The PDK used here is IHP SG13G2 with a modified .lib file: the timing, capacitance and power values were changed, while the .lef, .gds and wire RC files are unchanged. All results below are for the modified .lib, and differ from what the original PDK gives.

### config.mk
export PLATFORM = ihp-sg13g2
export DESIGN_NAME = spi_resp_flat
export DESIGN_NICKNAME = d
export VERILOG_FILES = /design/src/rtl/spi_resp_if.sv /design/src/rtl/spi_resp.sv /design/src/flat_wrapper.sv
export SDC_FILE = /design/constraint.sdc
export NUM_CORES = 1
export LEC_CHECK = 0
export BUFFER_PORTS_ARGS = -buffer_cell sg13g2_buf_2
export CAP_MARGIN = 15
export CORE_MARGIN = 22
export CORE_UTILIZATION = 56
export CTS_CLUSTER_SIZE = 7
export DETAILED_ROUTE_END_ITERATION = 6
export LIB_FILES = /design/modified/sg13g2_stdcell_typ_1p20V_25C.lib
export PLACE_DENSITY_LB_ADDON = 0.2
export SETUP_SLACK_MARGIN = 0.4
export SYNTH_ARGS = -nofsm -noshare
export SYNTH_HDL_FRONTEND = slang
export SYNTH_SLANG_ARGS = --single-unit
### constraint.sdc
create_clock -name clk -period 4.2 [get_ports clk]
set_clock_uncertainty 0.2 [all_clocks]
set_input_delay 0.63 -clock clk [delete_from_list [all_inputs] [get_ports clk]]
set_output_delay 0.63 -clock clk [all_outputs]
set_load 0.01 [all_outputs]
### src/rtl/spi_resp_if.sv
// SPI mode-3 bus plus the clk-domain receive handshake of the SPI responder.
// The slave modport is the responder's view; the master modport is the view
// of whatever drives the bus (SPI master, bus-functional model).
interface spi_resp_if #(
   parameter int WIDTH = 16
);
   logic             SS_n;
   logic             SCLK;
   logic             MOSI;
   logic             MISO;
   logic [WIDTH-1:0] tx_data;
   logic [WIDTH-1:0] rx_data;
   logic             rdy;
   logic             clr_rdy;
   logic             err;

   modport slave (
      input  SS_n, SCLK, MOSI, tx_data, clr_rdy,
      output MISO, rx_data, rdy, err
   );

   modport master (
      output SS_n, SCLK, MOSI, tx_data, clr_rdy,
      input  MISO, rx_data, rdy, err
   );
endinterface

### src/rtl/spi_resp.sv
// SPI responder (mode 3, MSB first). Receives one WIDTH-bit word per SS_n-low
// frame while returning the word captured from tx_data at frame start.
// SS_n/SCLK/MOSI are asynchronous and are synchronized into clk before use.
module spi_resp #(
   parameter int WIDTH = 16
) (
   input  logic     clk,
   input  logic     rst_n,
   spi_resp_if.slave bus
);

   localparam int CW = $clog2(WIDTH) + 1;
   localparam logic [CW-1:0] CNT_FULL = CW'(WIDTH);
   localparam logic [CW-1:0] CNT_SAT  = CW'(WIDTH + 1);

   typedef enum logic {IDLE, ACTIVE} state_t;

   state_t           state_q, state_d;
   logic [2:0]       ss_q, ss_d;
   logic [2:0]       sclk_q, sclk_d;
   // MOSI is consumed at stage 2, the same depth as the SCLK stage that
   // produces sclk_rise, so it needs no third (edge-detect) flop.
   logic [1:0]       mosi_q, mosi_d;
   logic [WIDTH-1:0] shft_q, shft_d;
   logic [CW-1:0]    bit_cnt_q, bit_cnt_d;
   logic [WIDTH-1:0] rx_q, rx_d;
   logic             rdy_q, rdy_d;
   logic             err_q, err_d;

   logic             sclk_rise, ss_fall, ss_rise, mosi_sync;

   assign sclk_rise = sclk_q[1] & ~sclk_q[2];
   assign ss_fall   = ~ss_q[1] & ss_q[2];
   assign ss_rise   = ss_q[1] & ~ss_q[2];
   assign mosi_sync = mosi_q[1];

   assign bus.MISO    = shft_q[WIDTH-1];
   assign bus.rx_data = rx_q;
   assign bus.rdy     = rdy_q;
   assign bus.err     = err_q;

   // State and datapath registers; synchronizers preset to the bus idle level.
   always_ff @(posedge clk) begin
      if (!rst_n) begin
         state_q   <= IDLE;
         ss_q      <= 3'b111;
         sclk_q    <= 3'b111;
         mosi_q    <= 2'b00;
         shft_q    <= '0;
         bit_cnt_q <= '0;
         rx_q      <= '0;
         rdy_q     <= 1'b0;
         err_q     <= 1'b0;
      end else begin
         state_q   <= state_d;
         ss_q      <= ss_d;
         sclk_q    <= sclk_d;
         mosi_q    <= mosi_d;
         shft_q    <= shft_d;
         bit_cnt_q <= bit_cnt_d;
         rx_q      <= rx_d;
         rdy_q     <= rdy_d;
         err_q     <= err_d;
      end
   end

   // Synchronizer shift chains: bit 0 is the first stage.
   always_comb begin
      ss_d   = {ss_q[1:0], bus.SS_n};
      sclk_d = {sclk_q[1:0], bus.SCLK};
      mosi_d = {mosi_q[0], bus.MOSI};
   end

   // Next state: a frame spans synchronized SS_n fall to SS_n rise.
   always_comb begin
      state_d = state_q;
      case (state_q)
         IDLE:    if (ss_fall) state_d = ACTIVE;
         ACTIVE:  if (ss_rise) state_d = IDLE;
         default: state_d = IDLE;
      endcase
   end

   // Datapath: load at frame start, shift on SCLK rise, judge bit count at end.
   always_comb begin
      shft_d    = shft_q;
      bit_cnt_d = bit_cnt_q;
      rx_d      = rx_q;
      rdy_d     = rdy_q;
      err_d     = 1'b0;
      if (bus.clr_rdy) rdy_d = 1'b0;
      case (state_q)
         IDLE: begin
            if (ss_fall) begin
               shft_d    = bus.tx_data;
               bit_cnt_d = '0;
               rdy_d     = 1'b0;
            end
         end
         ACTIVE: begin
            if (ss_rise) begin
               // Completion is evaluated last so it overrides a same-cycle clr_rdy.
               if (bit_cnt_q == CNT_FULL) begin
                  rx_d  = shft_q;
                  rdy_d = 1'b1;
               end else begin
                  err_d = 1'b1;
               end
            end else if (sclk_rise) begin
               shft_d = {shft_q[WIDTH-2:0], mosi_sync};
               // Saturate one past WIDTH so an overlong frame still reports err.
               if (bit_cnt_q != CNT_SAT) bit_cnt_d = bit_cnt_q + 1'b1;
            end
         end
         default: ;
      endcase
   end

endmodule

### src/flat_wrapper.sv
// flat-port wrapper written by rule: the top's interface ports become plain ports
module spi_resp_flat 
#(
   parameter int WIDTH = 16
)
  (clk, rst_n, bus_SS_n, bus_SCLK, bus_MOSI, bus_tx_data, bus_clr_rdy, bus_MISO, bus_rx_data, bus_rdy, bus_err);
  spi_resp_if #(.WIDTH(WIDTH)) bus_i ();
  input  logic clk;
  input  logic rst_n;
  input wire logic [$bits(bus_i.SS_n)-1:0] bus_SS_n;
  input wire logic [$bits(bus_i.SCLK)-1:0] bus_SCLK;
  input wire logic [$bits(bus_i.MOSI)-1:0] bus_MOSI;
  input wire logic [$bits(bus_i.tx_data)-1:0] bus_tx_data;
  input wire logic [$bits(bus_i.clr_rdy)-1:0] bus_clr_rdy;
  output wire logic [$bits(bus_i.MISO)-1:0] bus_MISO;
  output wire logic [$bits(bus_i.rx_data)-1:0] bus_rx_data;
  output wire logic [$bits(bus_i.rdy)-1:0] bus_rdy;
  output wire logic [$bits(bus_i.err)-1:0] bus_err;
  assign bus_i.SS_n = bus_SS_n;
  assign bus_i.SCLK = bus_SCLK;
  assign bus_i.MOSI = bus_MOSI;
  assign bus_i.tx_data = bus_tx_data;
  assign bus_i.clr_rdy = bus_clr_rdy;
  assign bus_MISO = bus_i.MISO;
  assign bus_rx_data = bus_i.rx_data;
  assign bus_rdy = bus_i.rdy;
  assign bus_err = bus_i.err;
  spi_resp #(.WIDTH(WIDTH)) u_core (.clk(clk), .rst_n(rst_n), .bus(bus_i));
endmodule
### ihp-sg13g2_excerpts/config.mk
# Excerpt of ihp-sg13g2/config.mk
# The design's config.mk overrides what is set with ?=.
export DONT_USE_CELLS += \
sg13g2_lgcp_1 \
sg13g2_sighold \
sg13g2_slgcp_1 \
sg13g2_dfrbp_2
export CORE_MARGIN ?= 17.5
export PLACE_DENSITY ?= 0.65
export MIN_ROUTING_LAYER    ?= Metal2
export MAX_ROUTING_LAYER    ?= Metal5
### ihp-sg13g2_excerpts/tech.lef
# Excerpt of ihp-sg13g2/lef/sg13g2_tech.lef
LAYER Metal1
  TYPE ROUTING ;
  DIRECTION HORIZONTAL ;
  PITCH 0.42 ;
  WIDTH 0.16 ;
END Metal1
LAYER Metal2
  TYPE ROUTING ;
  DIRECTION VERTICAL ;
  PITCH 0.48 ;
  WIDTH 0.20 ;
END Metal2
LAYER Metal3
  TYPE ROUTING ;
  DIRECTION HORIZONTAL ;
  PITCH 0.42 ;
  WIDTH 0.20 ;
END Metal3
LAYER Metal4
  TYPE ROUTING ;
  DIRECTION VERTICAL ;
  PITCH 0.48 ;
  WIDTH 0.20 ;
END Metal4
LAYER Metal5
  TYPE ROUTING ;
  DIRECTION HORIZONTAL ;
  PITCH 0.42 ;
  WIDTH 0.20 ;
END Metal5
# Excerpt of ihp-sg13g2/lef/sg13g2_stdcell.lef
SITE CoreSite
  CLASS CORE ;
  SIZE 0.48 BY 3.78 ;
END CoreSite
### ihp-sg13g2_excerpts/setRC.tcl
# Excerpt of ihp-sg13g2/setRC.tcl
# Resistance in kohm and capacitance in pF, per um of wire. Final timing uses extracted values instead.
set_layer_rc -layer Metal2 -resistance 2.53519E-03 -capacitance 1.69121E-04
set_layer_rc -layer Metal3 -resistance 1.54329E-03 -capacitance 1.82832E-04
set_layer_rc -layer Metal4 -resistance 6.31424E-04 -capacitance 1.66454E-04
set_layer_rc -layer Metal5 -resistance 6.84051E-04 -capacitance 8.57431E-05
set_wire_rc -signal -resistance 2.07259E-03 -capacitance 1.73072E-04
set_wire_rc -clock -resistance 2.48603E-03 -capacitance 1.44812E-04
### ihp-sg13g2_excerpts/modified/cells.lib
/* modified .lib: these are not the original PDK's values */
/* Excerpt of the modified library that the flow read. Cells: for some kinds of gate, the type with
   the most instances after synthesis of the first run. It also covers part of the worst setup path
   after layout of the first run. Delay tables are given for some arcs of that path, cut to the rows
   and columns near its slews and loads. The other tables are samples, cut to their first index
   points. Other cells, attributes and tables are omitted. */
/* /design/modified/sg13g2_stdcell_typ_1p20V_25C.lib (modified) */
library (sg13g2_stdcell_typ_1p20V_25C) {
  delay_model : table_lookup;
  capacitive_load_unit (1,pf);
  leakage_power_unit : "1pW";
  time_unit : "1ns";
  voltage_unit : "1V";
  nom_voltage : 1.2;
  power_lut_template (POWER_7x7ds1) {
    variable_1 : input_transition_time;
    variable_2 : total_output_net_capacitance;
  }
  lu_table_template (TIMING_DELAY_7x7ds1) {
    variable_1 : input_net_transition;
    variable_2 : total_output_net_capacitance;
  }
  power_lut_template (passive_POWER_7x1ds1) {
    variable_1 : input_transition_time;
  }
  cell (sg13g2_a21oi_1) {
    area : 9.072;
    cell_leakage_power : 97.3055;
    pin (Y) {
      direction : "output";
      function : "!((A1*A2)+B1)";
    }
    pin (A1) {
      direction : "input";
      capacitance : 0.00277281;
    }
    pin (A2) {
      direction : "input";
      capacitance : 0.00280553;
    }
    pin (B1) {
      direction : "input";
      capacitance : 0.00264803;
    }
  }
  cell (sg13g2_a21oi_2) {
    area : 14.5152;
    pin (Y) {
      direction : "output";
      function : "!((A1*A2)+B1)";
      timing () {
        related_pin : "A2";
        timing_sense : negative_unate;
        timing_type : combinational;
        cell_fall (TIMING_DELAY_7x7ds1) {
          index_1 ("0.0186, 0.0966");
          index_2 ("0.001, 0.0468, 0.078");
          values ( \
            "0.0500919, 0.169648, 0.24854", \
            "0.0845016, 0.215634, 0.295152" \
          );
        }
      }
    }
    pin (A1) {
      direction : "input";
      capacitance : 0.005348;
    }
    pin (A2) {
      direction : "input";
      capacitance : 0.00559386;
    }
    pin (B1) {
      direction : "input";
      capacitance : 0.0051889;
    }
  }
  cell (sg13g2_and2_1) {
    area : 9.072;
    cell_leakage_power : 220.176;
    pin (X) {
      direction : "output";
      function : "(A*B)";
      timing () {
        related_pin : "A";
        timing_sense : positive_unate;
        timing_type : combinational;
        cell_rise (TIMING_DELAY_7x7ds1) {
          index_1 ("0.0186, 0.0966");
          index_2 ("0.001, 0.0234");
          values ( \
            "0.0755791, 0.153993", \
            "0.112275, 0.191799" \
          );
        }
      }
    }
    pin (A) {
      direction : "input";
      capacitance : 0.00266969;
    }
    pin (B) {
      direction : "input";
      capacitance : 0.00266293;
    }
  }
  cell (sg13g2_buf_1) {
    area : 7.2576;
    cell_leakage_power : 167.682;
    pin (X) {
      direction : "output";
      function : "A";
      timing () {
        related_pin : "A";
        timing_sense : positive_unate;
        timing_type : combinational;
        cell_rise (TIMING_DELAY_7x7ds1) {
          index_1 ("0.0966, 0.174, 0.3294, 0.6408");
          index_2 ("0.0234, 0.039, 0.0648");
          values ( \
            "0.177581, 0.229521, 0.314981", \
            "0.203227, 0.255068, 0.340672", \
            "0.241218, 0.292961, 0.378178", \
            "0.29632, 0.347619, 0.432728" \
          );
        }
      }
    }
    pin (A) {
      direction : "input";
      capacitance : 0.00212759;
    }
  }
  cell (sg13g2_dfrbpq_1) {
    area : 48.9888;
    cell_leakage_power : 393.097;
    pin (Q) {
      direction : "output";
      function : "IQ";
      timing () {
        related_pin : "CLK";
        timing_sense : non_unate;
        timing_type : rising_edge;
        cell_fall (TIMING_DELAY_7x7ds1) {
          index_1 ("0.0186, 0.0966");
          index_2 ("0.0234, 0.039, 0.0648");
          values ( \
            "0.409871, 0.477713, 0.589684", \
            "0.483832, 0.551942, 0.663854" \
          );
        }
      }
    }
    pin (CLK) {
      direction : "input";
      capacitance : 0.00229883;
      internal_power () {
        rise_power (passive_POWER_7x1ds1) {
          index_1 ("0.0186, 0.0966");
          values ( \
            "0.00850604, 0.00820859" \
          );
        }
      }
    }
    pin (D) {
      direction : "input";
      capacitance : 0.00117828;
    }
    pin (RESET_B) {
      direction : "input";
      capacitance : 0.00422193;
    }
    ff (IQ,IQN) {
      clear : "RESET_B'";
      clocked_on : "CLK";
      next_state : "D";
    }
  }
  cell (sg13g2_inv_1) {
    area : 5.4432;
    cell_leakage_power : 59.223;
    pin (Y) {
      direction : "output";
      function : "!(A)";
      timing () {
        related_pin : "A";
        timing_sense : negative_unate;
        timing_type : combinational;
        cell_rise (TIMING_DELAY_7x7ds1) {
          index_1 ("0.0186, 0.0966, 0.174");
          index_2 ("0.001, 0.0234");
          values ( \
            "0.0242663, 0.100178", \
            "0.0470034, 0.150307", \
            "0.058362, 0.190015" \
          );
        }
      }
    }
    pin (A) {
      direction : "input";
      capacitance : 0.0025807;
    }
  }
  cell (sg13g2_mux2_1) {
    area : 18.144;
    cell_leakage_power : 371.972;
    pin (X) {
      direction : "output";
      function : "(!S*A0)+(S*A1)";
      timing () {
        related_pin : "A0";
        timing_sense : positive_unate;
        timing_type : combinational;
        cell_rise (TIMING_DELAY_7x7ds1) {
          index_1 ("0.0186, 0.0966, 0.174");
          index_2 ("0.001, 0.0234, 0.039");
          values ( \
            "0.129086, 0.244473, 0.317002", \
            "0.187112, 0.303043, 0.375729", \
            "0.226598, 0.343989, 0.416909" \
          );
        }
      }
      internal_power () {
        related_pin : "S";
        rise_power (POWER_7x7ds1) {
          index_1 ("0.0186, 0.0966");
          index_2 ("0.001, 0.0234");
          values ( \
            "0.00762449, 0.00794419", \
            "0.00754776, 0.00785125" \
          );
        }
      }
    }
    pin (A0) {
      direction : "input";
      capacitance : 0.00322544;
    }
    pin (A1) {
      direction : "input";
      capacitance : 0.00334615;
    }
    pin (S) {
      direction : "input";
      capacitance : 0.00585836;
    }
  }
  cell (sg13g2_nand2_1) {
    area : 7.2576;
    cell_leakage_power : 77.1833;
    pin (Y) {
      direction : "output";
      function : "!(A*B)";
      internal_power () {
        related_pin : "B";
        rise_power (POWER_7x7ds1) {
          index_1 ("0.0186, 0.0966, 0.174");
          index_2 ("0.001, 0.0234, 0.039");
          values ( \
            "0.00180306, 0.00193944, 0.00191662", \
            "0.00166205, 0.00181361, 0.00181841", \
            "0.00176959, 0.00175661, 0.00179091" \
          );
        }
      }
    }
    pin (A) {
      direction : "input";
      capacitance : 0.00297251;
    }
    pin (B) {
      direction : "input";
      capacitance : 0.00306746;
    }
  }
  cell (sg13g2_nand2b_1) {
    area : 9.072;
    pin (Y) {
      direction : "output";
      function : "!(!A_N*B)";
      timing () {
        related_pin : "A_N";
        timing_sense : positive_unate;
        timing_type : combinational;
        cell_rise (TIMING_DELAY_7x7ds1) {
          index_1 ("0.0966, 0.174, 0.3294");
          index_2 ("0.001, 0.0234, 0.039");
          values ( \
            "0.0905676, 0.160574, 0.206905", \
            "0.112864, 0.18351, 0.229768", \
            "0.14428, 0.217301, 0.263465" \
          );
        }
      }
    }
    pin (A_N) {
      direction : "input";
      capacitance : 0.00230945;
    }
    pin (B) {
      direction : "input";
      capacitance : 0.00311613;
    }
  }
  cell (sg13g2_nor2b_1) {
    area : 9.072;
    cell_leakage_power : 128.955;
    pin (Y) {
      direction : "output";
      function : "!(A+!B_N)";
    }
    pin (A) {
      direction : "input";
      capacitance : 0.00236802;
    }
    pin (B_N) {
      direction : "input";
      capacitance : 0.0018354;
    }
  }
  cell (sg13g2_nor4_2) {
    area : 21.7728;
    pin (Y) {
      direction : "output";
      function : "!(A+B+C+D)";
      timing () {
        related_pin : "C";
        timing_sense : negative_unate;
        timing_type : combinational;
        cell_rise (TIMING_DELAY_7x7ds1) {
          index_1 ("0.0186, 0.0966");
          index_2 ("0.001, 0.0468, 0.078");
          values ( \
            "0.183894, 0.736677, 1.10741", \
            "0.231482, 0.789184, 1.16103" \
          );
        }
      }
    }
    pin (A) {
      direction : "input";
      capacitance : 0.00466469;
    }
    pin (B) {
      direction : "input";
      capacitance : 0.0046309;
    }
    pin (C) {
      direction : "input";
      capacitance : 0.00459437;
    }
    pin (D) {
      direction : "input";
      capacitance : 0.00448252;
    }
  }
  cell (sg13g2_o21ai_1) {
    area : 9.072;
    cell_leakage_power : 150.702;
    pin (Y) {
      direction : "output";
      function : "!((A1+A2)*B1)";
      timing () {
        related_pin : "A1";
        timing_sense : negative_unate;
        timing_type : combinational;
        cell_rise (TIMING_DELAY_7x7ds1) {
          index_1 ("0.0186, 0.0966");
          index_2 ("0.001, 0.0234, 0.039");
          values ( \
            "0.0969202, 0.324259, 0.479927", \
            "0.138255, 0.371246, 0.527324" \
          );
        }
      }
    }
    pin (A1) {
      direction : "input";
      capacitance : 0.00377614;
    }
    pin (A2) {
      direction : "input";
      capacitance : 0.00374147;
    }
    pin (B1) {
      direction : "input";
      capacitance : 0.00359479;
    }
  }
  cell (sg13g2_or3_2) {
    area : 14.5152;
    cell_leakage_power : 168.681;
    pin (X) {
      direction : "output";
      function : "(A+B+C)";
      timing () {
        related_pin : "B";
        timing_sense : positive_unate;
        timing_type : combinational;
        cell_fall (TIMING_DELAY_7x7ds1) {
          index_1 ("0.0966, 0.174");
          index_2 ("0.001, 0.0468");
          values ( \
            "0.311248, 0.460022", \
            "0.349744, 0.49954" \
          );
        }
      }
    }
    pin (A) {
      direction : "input";
      capacitance : 0.00250812;
    }
    pin (B) {
      direction : "input";
      capacitance : 0.00244589;
    }
    pin (C) {
      direction : "input";
      capacitance : 0.00232481;
    }
  }
  cell (sg13g2_tiehi) {
    area : 7.2576;
    cell_leakage_power : 66.1954;
    pin (L_HI) {
      direction : "output";
      function : "1";
    }
  }
  cell (sg13g2_xnor2_1) {
    area : 14.5152;
    cell_leakage_power : 169.447;
    pin (Y) {
      direction : "output";
      function : "!(A^B)";
      timing () {
        related_pin : "A";
        timing_sense : non_unate;
        timing_type : combinational;
        cell_rise (TIMING_DELAY_7x7ds1) {
          index_1 ("0.0186, 0.0966, 0.174");
          index_2 ("0.001, 0.0234, 0.039");
          values ( \
            "0.0614676, 0.210649, 0.312272", \
            "0.0925897, 0.246999, 0.349033", \
            "0.111923, 0.278395, 0.381311" \
          );
        }
      }
    }
    pin (A) {
      direction : "input";
      capacitance : 0.00550935;
    }
    pin (B) {
      direction : "input";
      capacitance : 0.00498654;
    }
  }
}
The following results are with the modified .lib, not the original.
# Cells and area after synthesis of the first run, for the excerpt's cell types
[synth_cell_usage]
columns = ["lib_cell", "n", "area_um2"]
rows = [
  ["dfrbpq_1", 48, 2351.5],
  ["nand2_1", 37, 268.5],
  ["a21oi_1", 23, 208.7],
  ["nand2b_1", 23, 208.7],
  ["mux2_1", 16, 290.3],
  ["a21oi_2", 14, 203.2],
  ["buf_1", 10, 72.6],
  ["and2_1", 4, 36.3],
  ["o21ai_1", 4, 36.3],
  ["inv_1", 3, 16.3],
  ["or3_2", 2, 29.0],
  ["nor2b_1", 2, 18.1],
  ["nor4_2", 1, 21.8],
  ["xnor2_1", 1, 14.5],
  ["tiehi", 1, 7.3],
  ["other types (10)", 39, 411.3],
  ["total", 228, 4194.3],
]

# Slew, load and delay along the final worst setup path of the first run
# With extracted wires. A load is pins plus wire; the timer also models wire resistance, so a delay can differ from the table's value at that load.
[layout_path_start]
kind = "register -> register"
launch_clock_arrival_ns = 0.2667
[layout_arcs]
columns = ["lib_cell", "pins", "edge_in_out", "input_wire_delay_ns", "input_slew_ns", "load_cap_pF", "arc_delay_ns", "t_out_ns"]
rows = [
  ["dfrbpq_1", "CLK to Q", "rise to fall", 0.0000, 0.0508, 0.0234, 0.4402, 0.7069],
  ["or3_2", "B to X", "fall to fall", 0.0004, 0.1522, 0.0118, 0.3742, 1.0814],
  ["nor4_2", "C to Y", "fall to rise", 0.0001, 0.0894, 0.0273, 0.5467, 1.6282],
  ["buf_1", "A to X", "rise to rise", 0.0006, 0.5699, 0.0313, 0.3096, 1.9384],
  ["buf_1", "A to X", "rise to rise", 0.0004, 0.1626, 0.0320, 0.2278, 2.1667],
  ["nand2b_1", "A_N to Y", "rise to rise", 0.0004, 0.1626, 0.0071, 0.1288, 2.2959],
  ["a21oi_2", "A2 to Y", "rise to fall", 0.0001, 0.0534, 0.0025, 0.0695, 2.3654],
]
[layout_capture]
arrival_time_ns = 2.3654
required_ns = 4.0225
path_slack_ns = 1.6571

The following results are with the modified .lib, not the original.
==> results.json, run 1 <==
{
  "post-route-util_pct": 70.28,
  "antenna_left": 0,
  "ys_types": 25,
  "place_congestion": 0.5037,
  "finalSetupViolations": 0,
  "ys_ff_latch": 48,
  "fp.dieW_microns": 130.6,
  "synthSimpleGateAreaFrac_pct": 18.47,
  "cts_tree": "done",
  "drc": 0,
  "die_area_sq_mm": 0.01704,
  "grt_antenna_before_repair": 0,
  "nFillCells": 352,
  "hold_violations": 0,
  "crit_fanout": 8,
  "syn_avg_cell_area_sq_um": 18.40,
  "core_sq_mm": 0.007185,
  "fp-row-count": 22,
  "synth_compound_area_share_pct": 14.82,
  "cp.required_ns": 4.02,
  "status": "complete, no violations",
  "pin_count": 41,
  "vias_per_cell": 5.442,
  "first_global_vias": 1939,
  "hold_buffers": 0,
  "worstSetupPathType": "flip-flop to flip-flop",
  "final_cell_mix": "dfrbpq_1 (48), tiehi (48), buf_2 (40), nand2_1 (37)",
  "drv_fanout": 0,
  "dr.pass1.iters": 4,
  "synth_comb_area_leader": "simple AND/OR/NAND/NOR gates",
  "numCtsBuffers": 9,
  "numPortBuffers": 40,
  "place_inst": 319,
  "period_share_pct": 60.55,
  "final_cell_area_sq_mm": 0.005049,
  "netlist_area_sq_mm": 0.004195,
  "ys_warn_count": 1,
  "antennaDiodeCount": 0,
  "stdcell_count": 328,
  "cts_setup_buffers": 0,
  "tns_ns": 0,
  "synth_xor_area_share_pct": 0.3461,
  "reg2reg_depth": 6,
  "max_freq_ghz": 0.3933,
  "taps": 0,
  "crit_path_start_kind": "flip-flop",
  "synthCells": 228,
  "endpoint_kind": "flip-flop",
  "worst_hold_path.num_cells": 1,
  "layout-drive-gt1-share_pct": 20.43,
  "drt_iter0_drc": 90,
  "cts.sinks": 48,
  "detailed_place_hpwl_mm": 5.447,
  "vias": 1785,
  "rsz0062_at_grt": "false",
  "final_max_slew_viol_count": 0,
  "die_h_microns": 130.6,
  "grt_max_degree": 9,
  "grt_pass1_wl_mm": 11.84,
  "wire_per_inst_microns": 21.77,
  "min_period_ns": 2.543,
  "clock_latency_ns": 0.27,
  "tightest_slew_ns": 0.7263,
  "root_buffer": "buf_4",
  "cts-resized-gates": 0,
  "power.density_mw_per_mm2": 133.9,
  "overflow": 0,
  "seq_area_frac_synth_pct": 56.06,
  "cap_violations": 0,
  "min-delay-path-class": "flip-flop to flip-flop",
  "max-vdd-ir-drop_v": 0.002495,
  "dpl-instance-area_sq_mm": 0.004919,
  "muxShareOfSynthArea_pct": 6.921,
  "multi_input_area_sq_mm": 0.001702,
  "max_slew_margin_pct": 71.03,
  "hold_slack_ns": 0.2876,
  "cellLeakagePower_nw": 171.8,
  "track_usage_pct": 6.041,
  "final_nets": 352,
  "start_util_pct": 58.38,
  "area_delta_synth_final_pct": 20.37,
  "wirelength_mm": 7.139,
  "clk_path_buf_depth": 2,
  "ctsHtreeMaxLevel": 3,
  "cp.arrival_ns": 2.37,
  "clkTransAtPathRegs_ns": 0.05,
  "register_area_sq_mm": 0.002351
}
## kinds of logic after synthesis
kind of cell / after synthesis
AOI/OAI and AO/OA: 57
xor gates and xnor gates: 1
buffers and inverters: 18
DFF: 48
muxes: 16
other: 1
and+or+nand+nor: 87
## cell type report
type                            instances  share of cell area [%]
Inverter                                3                  0.3234
Clock buffer                            9                   2.587
Multi-Input combinational cell        161                   33.70
Tie cell                               48                   6.899
Timing Repair Buffer                   59                   9.917
Sequential cell                        48                   46.57
## registers in the layout (all words and copies together) (netlist names)
name,cells
u_core.bit_cnt_q,5
u_core.bus.err,1
u_core.bus.rx_data,16
u_core.shft_q,16
u_core.bus.rdy,1
u_core.sclk_q,3
u_core.mosi_q,2
u_core.ss_q,3
u_core.state_q,1
## path summary, 6_finish.rpt
kind,slack (ns),to,start
max,1.66,u_core.bus.rx_data[9]$_SDFFE_PN0P_,u_core.bit_cnt_q[2]$_SDFFE_PN0P_
min,0.29,u_core.sclk_q[1]$_SDFF_PN1_,u_core.sclk_q[0]$_SDFF_PN1_
max reg2reg,1.66,u_core.bus.rx_data[9]$_SDFFE_PN0P_,u_core.bit_cnt_q[2]$_SDFFE_PN0P_
min reg2reg,0.29,u_core.sclk_q[1]$_SDFF_PN1_,u_core.sclk_q[0]$_SDFF_PN1_
## critical path, stage by stage, from the launching register on
cell	delay, ns
dfrbpq_1	0.44
or3_2	0.37
nor4_2	0.55
buf_1	0.31
buf_1	0.23
nand2b_1	0.13
a21oi_2	0.07
## per-layer routing
layer / GRT usage (%) / routed length (microns)
Metal4: 0 / 145
Metal2: 15.61 / 3766
Metal5: 0 / 0
Metal3: 9.336 / 3226
## Yosys cell counts, drive strengths merged
library cell,n,share of area [%]
dfrbpq,48,56
a21oi,37,9.8
nand2,37,6.4
nand2b,23,5.0
a22oi,16,4.1
mux2,16,6.9
buf,15,2.8
nand4,7,1.8
and2,4,0.87
o21ai,4,0.87
inv,3,0.39
nor2b,3,0.74
and3,2,0.61
nand3,2,0.43
nor2,2,0.35
nor3,2,0.43
or3,2,0.69
nand3b,1,0.30
nor4,1,0.52
or4,1,0.35
tiehi,1,0.17
xnor2,1,0.35
## where the power goes
group          internal [mW]  switching, mW  total [mW]
combinational         0.0152         0.0208      0.0360
sequential             0.478        0.00525       0.483
clock                 0.0737         0.0832       0.157
## stage by stage
stage	total power [mW]	setup WS [ns]
after floorplan	0.5112	2.209
after global placement	0.5244	1.639
after detailed placement	0.5250	1.673
after CTS	0.6808	1.634
after global routing	0.7034	1.428
final	0.6761	1.657
No activity file was read; power rests on OpenSTA's default activity.
==> inputs of run 2 (changes only) <==
--- a/config.mk
+++ b/config.mk
@@ -5,10 +5,12 @@
 export SDC_FILE = /design/constraint.sdc
 export NUM_CORES = 1
 export LEC_CHECK = 0
+export ABC_AREA = 1
 export BUFFER_PORTS_ARGS = -buffer_cell sg13g2_buf_2
 export CAP_MARGIN = 15
+export CORE_ASPECT_RATIO = 0.5
 export CORE_MARGIN = 22
-export CORE_UTILIZATION = 56
+export CORE_UTILIZATION = 51
 export CTS_CLUSTER_SIZE = 7
 export DETAILED_ROUTE_END_ITERATION = 6
 export LIB_FILES = /design/modified/sg13g2_stdcell_typ_1p20V_25C.lib
==> constraint.sdc (replaced) <==
create_clock -name clk -period 2.1 [get_ports clk]
set_clock_uncertainty 0.2 [all_clocks]
set_input_delay 0.315 -clock clk [delete_from_list [all_inputs] [get_ports clk]]
set_output_delay 0.315 -clock clk [all_outputs]
set_load 0.01 [all_outputs]
The following results are with the modified .lib, not the original.
==> run 2 against run 1 <==
Net effect:
- total power up 110%
- critical path depth up 3
- via count up 16%
- setup slack worse by 1.2 ns
- die area up 15%
- hold slack worse by 0.25 ns
- maximum frequency up 54%
- largest cell class unchanged
- critical path type unchanged
- highest routed layer is now Metal5
- critical endpoint is now u_core.shft_q[9]$_SDFFE_PN0P_
- non-clock buffer count up 14
- flip-flop and latch count unchanged
==> results.json, run 2 <==
{
  "ctsHtreeMaxLevel": 3,
  "yosys-top-cells-count": "nand2_1 (67), inv_1 (64), nand3_1 (60)",
  "vias_per_cell": 4.798,
  "cap_violations": 0,
  "cp_slowest_stage_delay_ns": 0.41,
  "final_cell_mix": "nand2_1 (66), inv_1 (63), nand3_1 (60), tiehi (48), buf_2 (44)",
  "reg2reg_depth": 9,
  "final_cell_area_sq_mm": 0.005554,
  "final_max_slew_viol_count": 0,
  "grt_max_degree": 9,
  "max_slew_margin_pct": 91.46,
  "ys_types": 18,
  "pin_count": 41,
  "layout-drive-gt1-share_pct": 20.93,
  "worst_hold_path.num_cells": 2,
  "finalSetupViolations": 0,
  "grt_antenna_before_repair": 0,
  "drv_fanout": 0,
  "cp.required_ns": 1.96,
  "yosys.area.top_type": "dfrbpq_1",
  "die_area_sq_mm": 0.01962,
  "place_congestion": 0.5025,
  "place_ws_ns": 0.3113,
  "synth-main-ff-cell": "dfrbpq_1",
  "wl_metal4_microns": 140,
  "clock_latency_ns": 0.28,
  "cp.arrival_ns": 1.51,
  "ys_top_cells_by_area": "dfrbpq_1 (52%), nand3_1 (12%), nand2_1 (11%)",
  "min-delay-path-class": "input pin to flip-flop",
  "min_period_ns": 1.656,
  "rsz0062_at_grt": "true",
  "track_usage_pct": 5.684,
  "dpl-instance-area_sq_mm": 0.005233,
  "crit_path_start_kind": "flip-flop",
  "clk_path_buf_depth": 2,
  "ys_warn_count": 1,
  "die_h_microns": 110.7,
  "fp-row-count": 17,
  "syn_avg_cell_area_sq_um": 14.39,
  "antenna_left": 0,
  "numCtsBuffers": 9,
  "crit_chain": "inv_2 -> nand2_1 -> nand3_1 -> nand2_2 -> inv_2 -> buf_4 -> nand2_1 -> nand3_1 -> inv_1",
  "max-vdd-ir-drop_v": 0.002987,
  "hold_violations": 0,
  "nFillCells": 462,
  "cts_tree": "done",
  "final_nets": 454,
  "hold_slack_ns": 0.04055,
  "netlist_area_sq_mm": 0.004532,
  "cellLeakagePower_nw": 235.2,
  "core_sq_mm": 0.008544,
  "wirelength_mm": 8.089,
  "endpoint_kind": "flip-flop",
  "detailed_place_hpwl_mm": 6.308,
  "layout_commonest_cell": "nand2_1",
  "tightest_slew_ns": 0.2140,
  "drt_iter0_drc": 97,
  "timing.final.ws_setup_ns": 0.4438,
  "seq_area_frac_synth_pct": 51.88,
  "clkTransAtPathRegs_ns": 0.05,
  "fp.dieW_microns": 177.3,
  "max_freq_ghz": 0.6038,
  "vias": 2063,
  "route.metal3.wl_mm": 3.220,
  "grt_pass1_wl_mm": 12.65,
  "start_util_pct": 53.05,
  "wire_per_inst_microns": 18.81,
  "antennaDiodeCount": 0,
  "overflow": 0,
  "worstSetupPathType": "flip-flop to flip-flop",
  "period_share_pct": 78.87,
  "taps": 0,
  "numPortBuffers": 40,
  "ys_ff_latch": 48,
  "power.density_mw_per_mm2": 251.8,
  "tns_ns": 0,
  "synth_top_area_share_pct": 51.88,
  "dr.pass1.iters": 4,
  "root_buffer": "buf_4",
  "first_global_vias": 2087,
  "area_delta_synth_final_pct": 22.54,
  "wl_metal2_mm": 4.717,
  "synthCells": 315,
  "cts.sinks": 48,
  "cpMaxStageDelayCell": "dfrbpq_2",
  "crit_fanout": 8,
  "status": "complete, no violations",
  "drc": 0,
  "synth_most_common_cell": "nand2_1"
}
run 2: routing by layer:
| layer | track usage, % | part of all wire [%] | up-vias |
|---|---|---|---|
| Metal2 | 14.65 | 58 | 838 |
| Metal1 | - | - | 1170 |
| Metal5 | 0 | 0.12 | - |
| Metal4 | 0 | 1.7 | 4 |
| Metal3 | 8.793 | 40 | 51 |
run 2: worst max-delay path, delay by kind of cell (launching register included):
kind | cells | cell delay [ns]
buffers and inverters | 4 | 0.31
DFF | 1 | 0.41
and+or+nand+nor | 5 | 0.52
run 2: metrics by stage:
| stage | total power, mW | util (%) | cells |
|---|---|---|---|
| 4_1_cts | 1.399 | 63.03 | 420 |
| 6_report | 1.398 | 65.00 | 430 |
| 3_5_place_dp | 1.076 | 61.24 | 411 |
| 2_1_floorplan | 1.046 | - | 362 |
| 5_1_grt | 1.454 | 65.00 | 430 |
| 3_3_place_gp | 1.072 | 61.24 | 411 |
run 2: layout make-up:
type / instances / area, sq um / share of cell area [%]
timing repair buffer: 73 / 704.0 / 12.68
tie: 48 / 348.4 / 6.272
inverter: 72 / 411.9 / 7.416
multi-input combinational: 180 / 1597 / 28.75
sequential: 48 / 2362 / 42.54
clock buffer: 9 / 130.6 / 2.352
run 2: path summary, 6_finish.rpt:
kind	from	to	slack, ns
setup / recovery	u_core.ss_q[2]$_SDFF_PN1_	u_core.shft_q[9]$_SDFFE_PN0P_	0.44
hold / removal	bus_SCLK	u_core.sclk_q[0]$_SDFF_PN1_	0.04
setup reg to reg	u_core.ss_q[2]$_SDFF_PN1_	u_core.shft_q[9]$_SDFFE_PN0P_	0.44
hold reg to reg	u_core.sclk_q[0]$_SDFF_PN1_	u_core.sclk_q[1]$_SDFF_PN1_	0.28
run 2: kinds of logic (layout without fill, tap and decap cells):
kind of cell	count (synthesis)	count (layout)	synth area share [%]
and+or+nand+nor	176	176	34.35
buffers and inverters	86	154	12.81
DFF	48	48	51.88
AOI/OAI and AO/OA	4	4	0.8006
other	1	48	0.1601
run 2: report_power, final:
part / internal [mW] / switching, mW / total, mW
combinational: 0.0424 / 0.0601 / 0.103
clock: 0.147 / 0.178 / 0.326
sequential: 0.963 / 0.00759 / 0.970
total: 1.15 / 0.246 / 1.40
run 2: repair_timing:
item	CTS	global route
pin swaps	0	4
endpoints found under the setup margin	33	34
hold buffers	0	1
setup buffers	0	9
gates resized for setup	12	18
endpoints found under the hold margin	0	1
==> inputs of run 3 (changes only) <==
--- a/config.mk
+++ b/config.mk
@@ -5,12 +5,11 @@
 export SDC_FILE = /design/constraint.sdc
 export NUM_CORES = 1
 export LEC_CHECK = 0
-export ABC_AREA = 1
+export ABC_AREA = 0
 export BUFFER_PORTS_ARGS = -buffer_cell sg13g2_buf_2
 export CAP_MARGIN = 15
-export CORE_ASPECT_RATIO = 0.5
 export CORE_MARGIN = 22
-export CORE_UTILIZATION = 51
+export CORE_UTILIZATION = 56
 export CTS_CLUSTER_SIZE = 7
 export DETAILED_ROUTE_END_ITERATION = 6
 export LIB_FILES = /design/modified/sg13g2_stdcell_typ_1p20V_25C.lib
==> constraint.sdc (replaced) <==
create_clock -name clk -period 1.7 [get_ports clk]
set_clock_uncertainty 0.2 [all_clocks]
set_input_delay 0.255 -clock clk [delete_from_list [all_inputs] [get_ports clk]]
set_output_delay 0.255 -clock clk [all_outputs]
set_load 0.01 [all_outputs]
The following results are with the modified .lib, not the original.
==> run 3 against run 2 <==
Net effect:
- the flow now finishes with violations (setup timing)
- total power grew 25%
- clock power rose by 37%
- die area decreased by 13%
- sequential share of layout area shrank 1.4 points
- setup slack worse by 0.60 ns
- via count down 6.9%
- first-iteration DRC count decreased by 1.0%
- cell count shrank 13%
- largest power group unchanged
==> results.json, run 3 (synthesized netlist as in run 1, its figures left out) <==
{
  "cts_tree": "done",
  "drv_fanout": 0,
  "die_h_microns": 130.6,
  "final_nets": 391,
  "cap_violations": 0,
  "track_usage_pct": 6.099,
  "antenna_left": 0,
  "first_global_vias": 2018,
  "rsz0062_at_grt": "true",
  "crit_path_start_kind": "flip-flop",
  "hold_slack_ns": 0.1555,
  "endpoint_kind": "flip-flop",
  "final_max_slew_viol_count": 0,
  "cp.arrival_ns": 1.68,
  "drt_iter0_drc": 96,
  "power.density_mw_per_mm2": 304.0,
  "path_delay_family": "simple AND/OR/NAND/NOR gates",
  "cpMaxStageDelayCell": "dfrbpq_2",
  "dpl-instance-area_sq_mm": 0.005265,
  "ctsHtreeMaxLevel": 3,
  "route.top_layer_used": "Metal4",
  "fp.dieW_microns": 130.6,
  "wirelength_mm": 7.593,
  "overflow": 0,
  "finalSetupViolations": 33,
  "area_delta_synth_final_pct": 37.33,
  "final_cell_area_sq_mm": 0.005761,
  "cellLeakagePower_nw": 142.9,
  "nFillCells": 311,
  "crit_fanout": 7,
  "die_area_sq_mm": 0.01704,
  "pin_count": 41,
  "max_freq_ghz": 0.5391,
  "numCtsBuffers": 9,
  "antennaDiodeCount": 0,
  "post-route-util_pct": 80.18,
  "vias": 1921,
  "drc": 0,
  "detailed_place_hpwl_mm": 5.575,
  "place_congestion": 0.5040,
  "cp.required_ns": 1.53,
  "layout_commonest_cell": "buf_2",
  "min_period_ns": 1.855,
  "fp-row-count": 22,
  "clock_latency_ns": 0.27,
  "min-delay-path-class": "input pin to flip-flop",
  "layout-drive-gt1-share_pct": 34.49,
  "final_cell_mix": "buf_2 (50), tiehi (48), buf_1 (40), dfrbpq_1 (38), a21oi_2 (24)",
  "grt_pass1_wl_mm": 11.97,
  "cp.buffers_inverters": 2,
  "core_sq_mm": 0.007185,
  "clkTransAtPathRegs_ns": 0.05,
  "numPortBuffers": 40,
  "taps": 0,
  "grt_antenna_before_repair": 0,
  "place_ws_ns": -0.1423,
  "wl_metal4_microns": 120,
  "vias_per_cell": 5.136,
  "violations": "setup timing",
  "cp_slowest_stage_delay_ns": 0.37,
  "timing.final.ws_setup_ns": -0.1551,
  "route.metal3.wl_mm": 3.222,
  "max_slew_margin_pct": 89.59,
  "stdcell_count": 374,
  "period_share_pct": 109.1,
  "root_buffer": "buf_4",
  "wl_metal2_mm": 4.250,
  "cts.sinks": 48,
  "max-vdd-ir-drop_v": 0.003046,
  "status": "finished, violations left",
  "tightest_slew_ns": 0.2611,
  "dr.pass1.iters": 4,
  "place_inst": 341,
  "grt_max_degree": 9,
  "worstSetupPathType": "flip-flop to flip-flop",
  "crit_chain": "or3_2 -> nor4_2 -> buf_4 -> buf_8 -> nand2_1 -> a21oi_2",
  "start_util_pct": 58.38,
  "clk_path_buf_depth": 2,
  "hold_violations": 0,
  "wire_per_inst_microns": 20.30
}
[run 3: worst paths after layout]
kind | to | startpoint | slack [ns] | depth (start not counted)
worst max register to register | u_core.bus.rx_data[13]$_SDFFE_PN0P_ | u_core.bit_cnt_q[1]$_SDFFE_PN0P_ | -0.16 | 6
worst min-delay path | u_core.bus.rdy$_SDFF_PN0_ | bus_clr_rdy | 0.16 | 4
worst max-delay path | u_core.bus.rx_data[13]$_SDFFE_PN0P_ | u_core.bit_cnt_q[1]$_SDFFE_PN0P_ | -0.16 | 6
worst min register to register | u_core.ss_q[1]$_SDFF_PN1_ | u_core.ss_q[0]$_SDFF_PN1_ | 0.28 | 1
[run 3: cell type report]
type / instances / area (sq um) / area share [%]
clock buffer: 16 / 181.4 / 3.150
inverter: 3 / 16.33 / 0.2835
sequential: 48 / 2370 / 41.13
timing repair buffer: 98 / 1016 / 17.64
tie: 48 / 348.4 / 6.047
multi-input combinational: 161 / 1829 / 31.75
[run 3: through the flow]
stage | power [mW] | setup TNS (ns)
global route | 1.810 | -5.599
finish | 1.751 | -2.833
global placement | 1.304 | -1.975
detailed placement | 1.306 | -2.674
floorplan | 1.269 | -2.958
CTS | 1.756 | -2.544
[run 3: per-layer routing]
| metal | vias to the layer above | GRT usage, % |
|---|---|---|
| Metal1 | 1072 | - |
| Metal2 | 831 | 15.85 |
| Metal5 | - | 0 |
| Metal3 | 18 | 9.356 |
| Metal4 | 0 | 0 |
[run 3: worst reg2reg max path: cells and delay by family (launching register included)]
| kind | cells | stage delay, ns |
|---|---|---|
| compound gates | 1 | 0.09 |
| buf+inv | 2 | 0.36 |
| flops | 1 | 0.37 |
| simple gates | 3 | 0.60 |
[run 3: repair_timing]
| action | in CTS | in global routing |
|---|---|---|
| hold buffers | 3 | 0 |
| pin swaps | 12 | 5 |
| setup buffers | 8 | 6 |
| resized for setup | 29 | 13 |
| endpoints found under the hold margin | 3 | 0 |
| endpoints found under the setup margin | 42 | 51 |
[run 3: where the power goes]
part           total [mW]  switching [mW]  internal, mW
registers            1.19          0.0117          1.18
logic               0.113          0.0604        0.0525
clock network       0.446           0.221         0.225
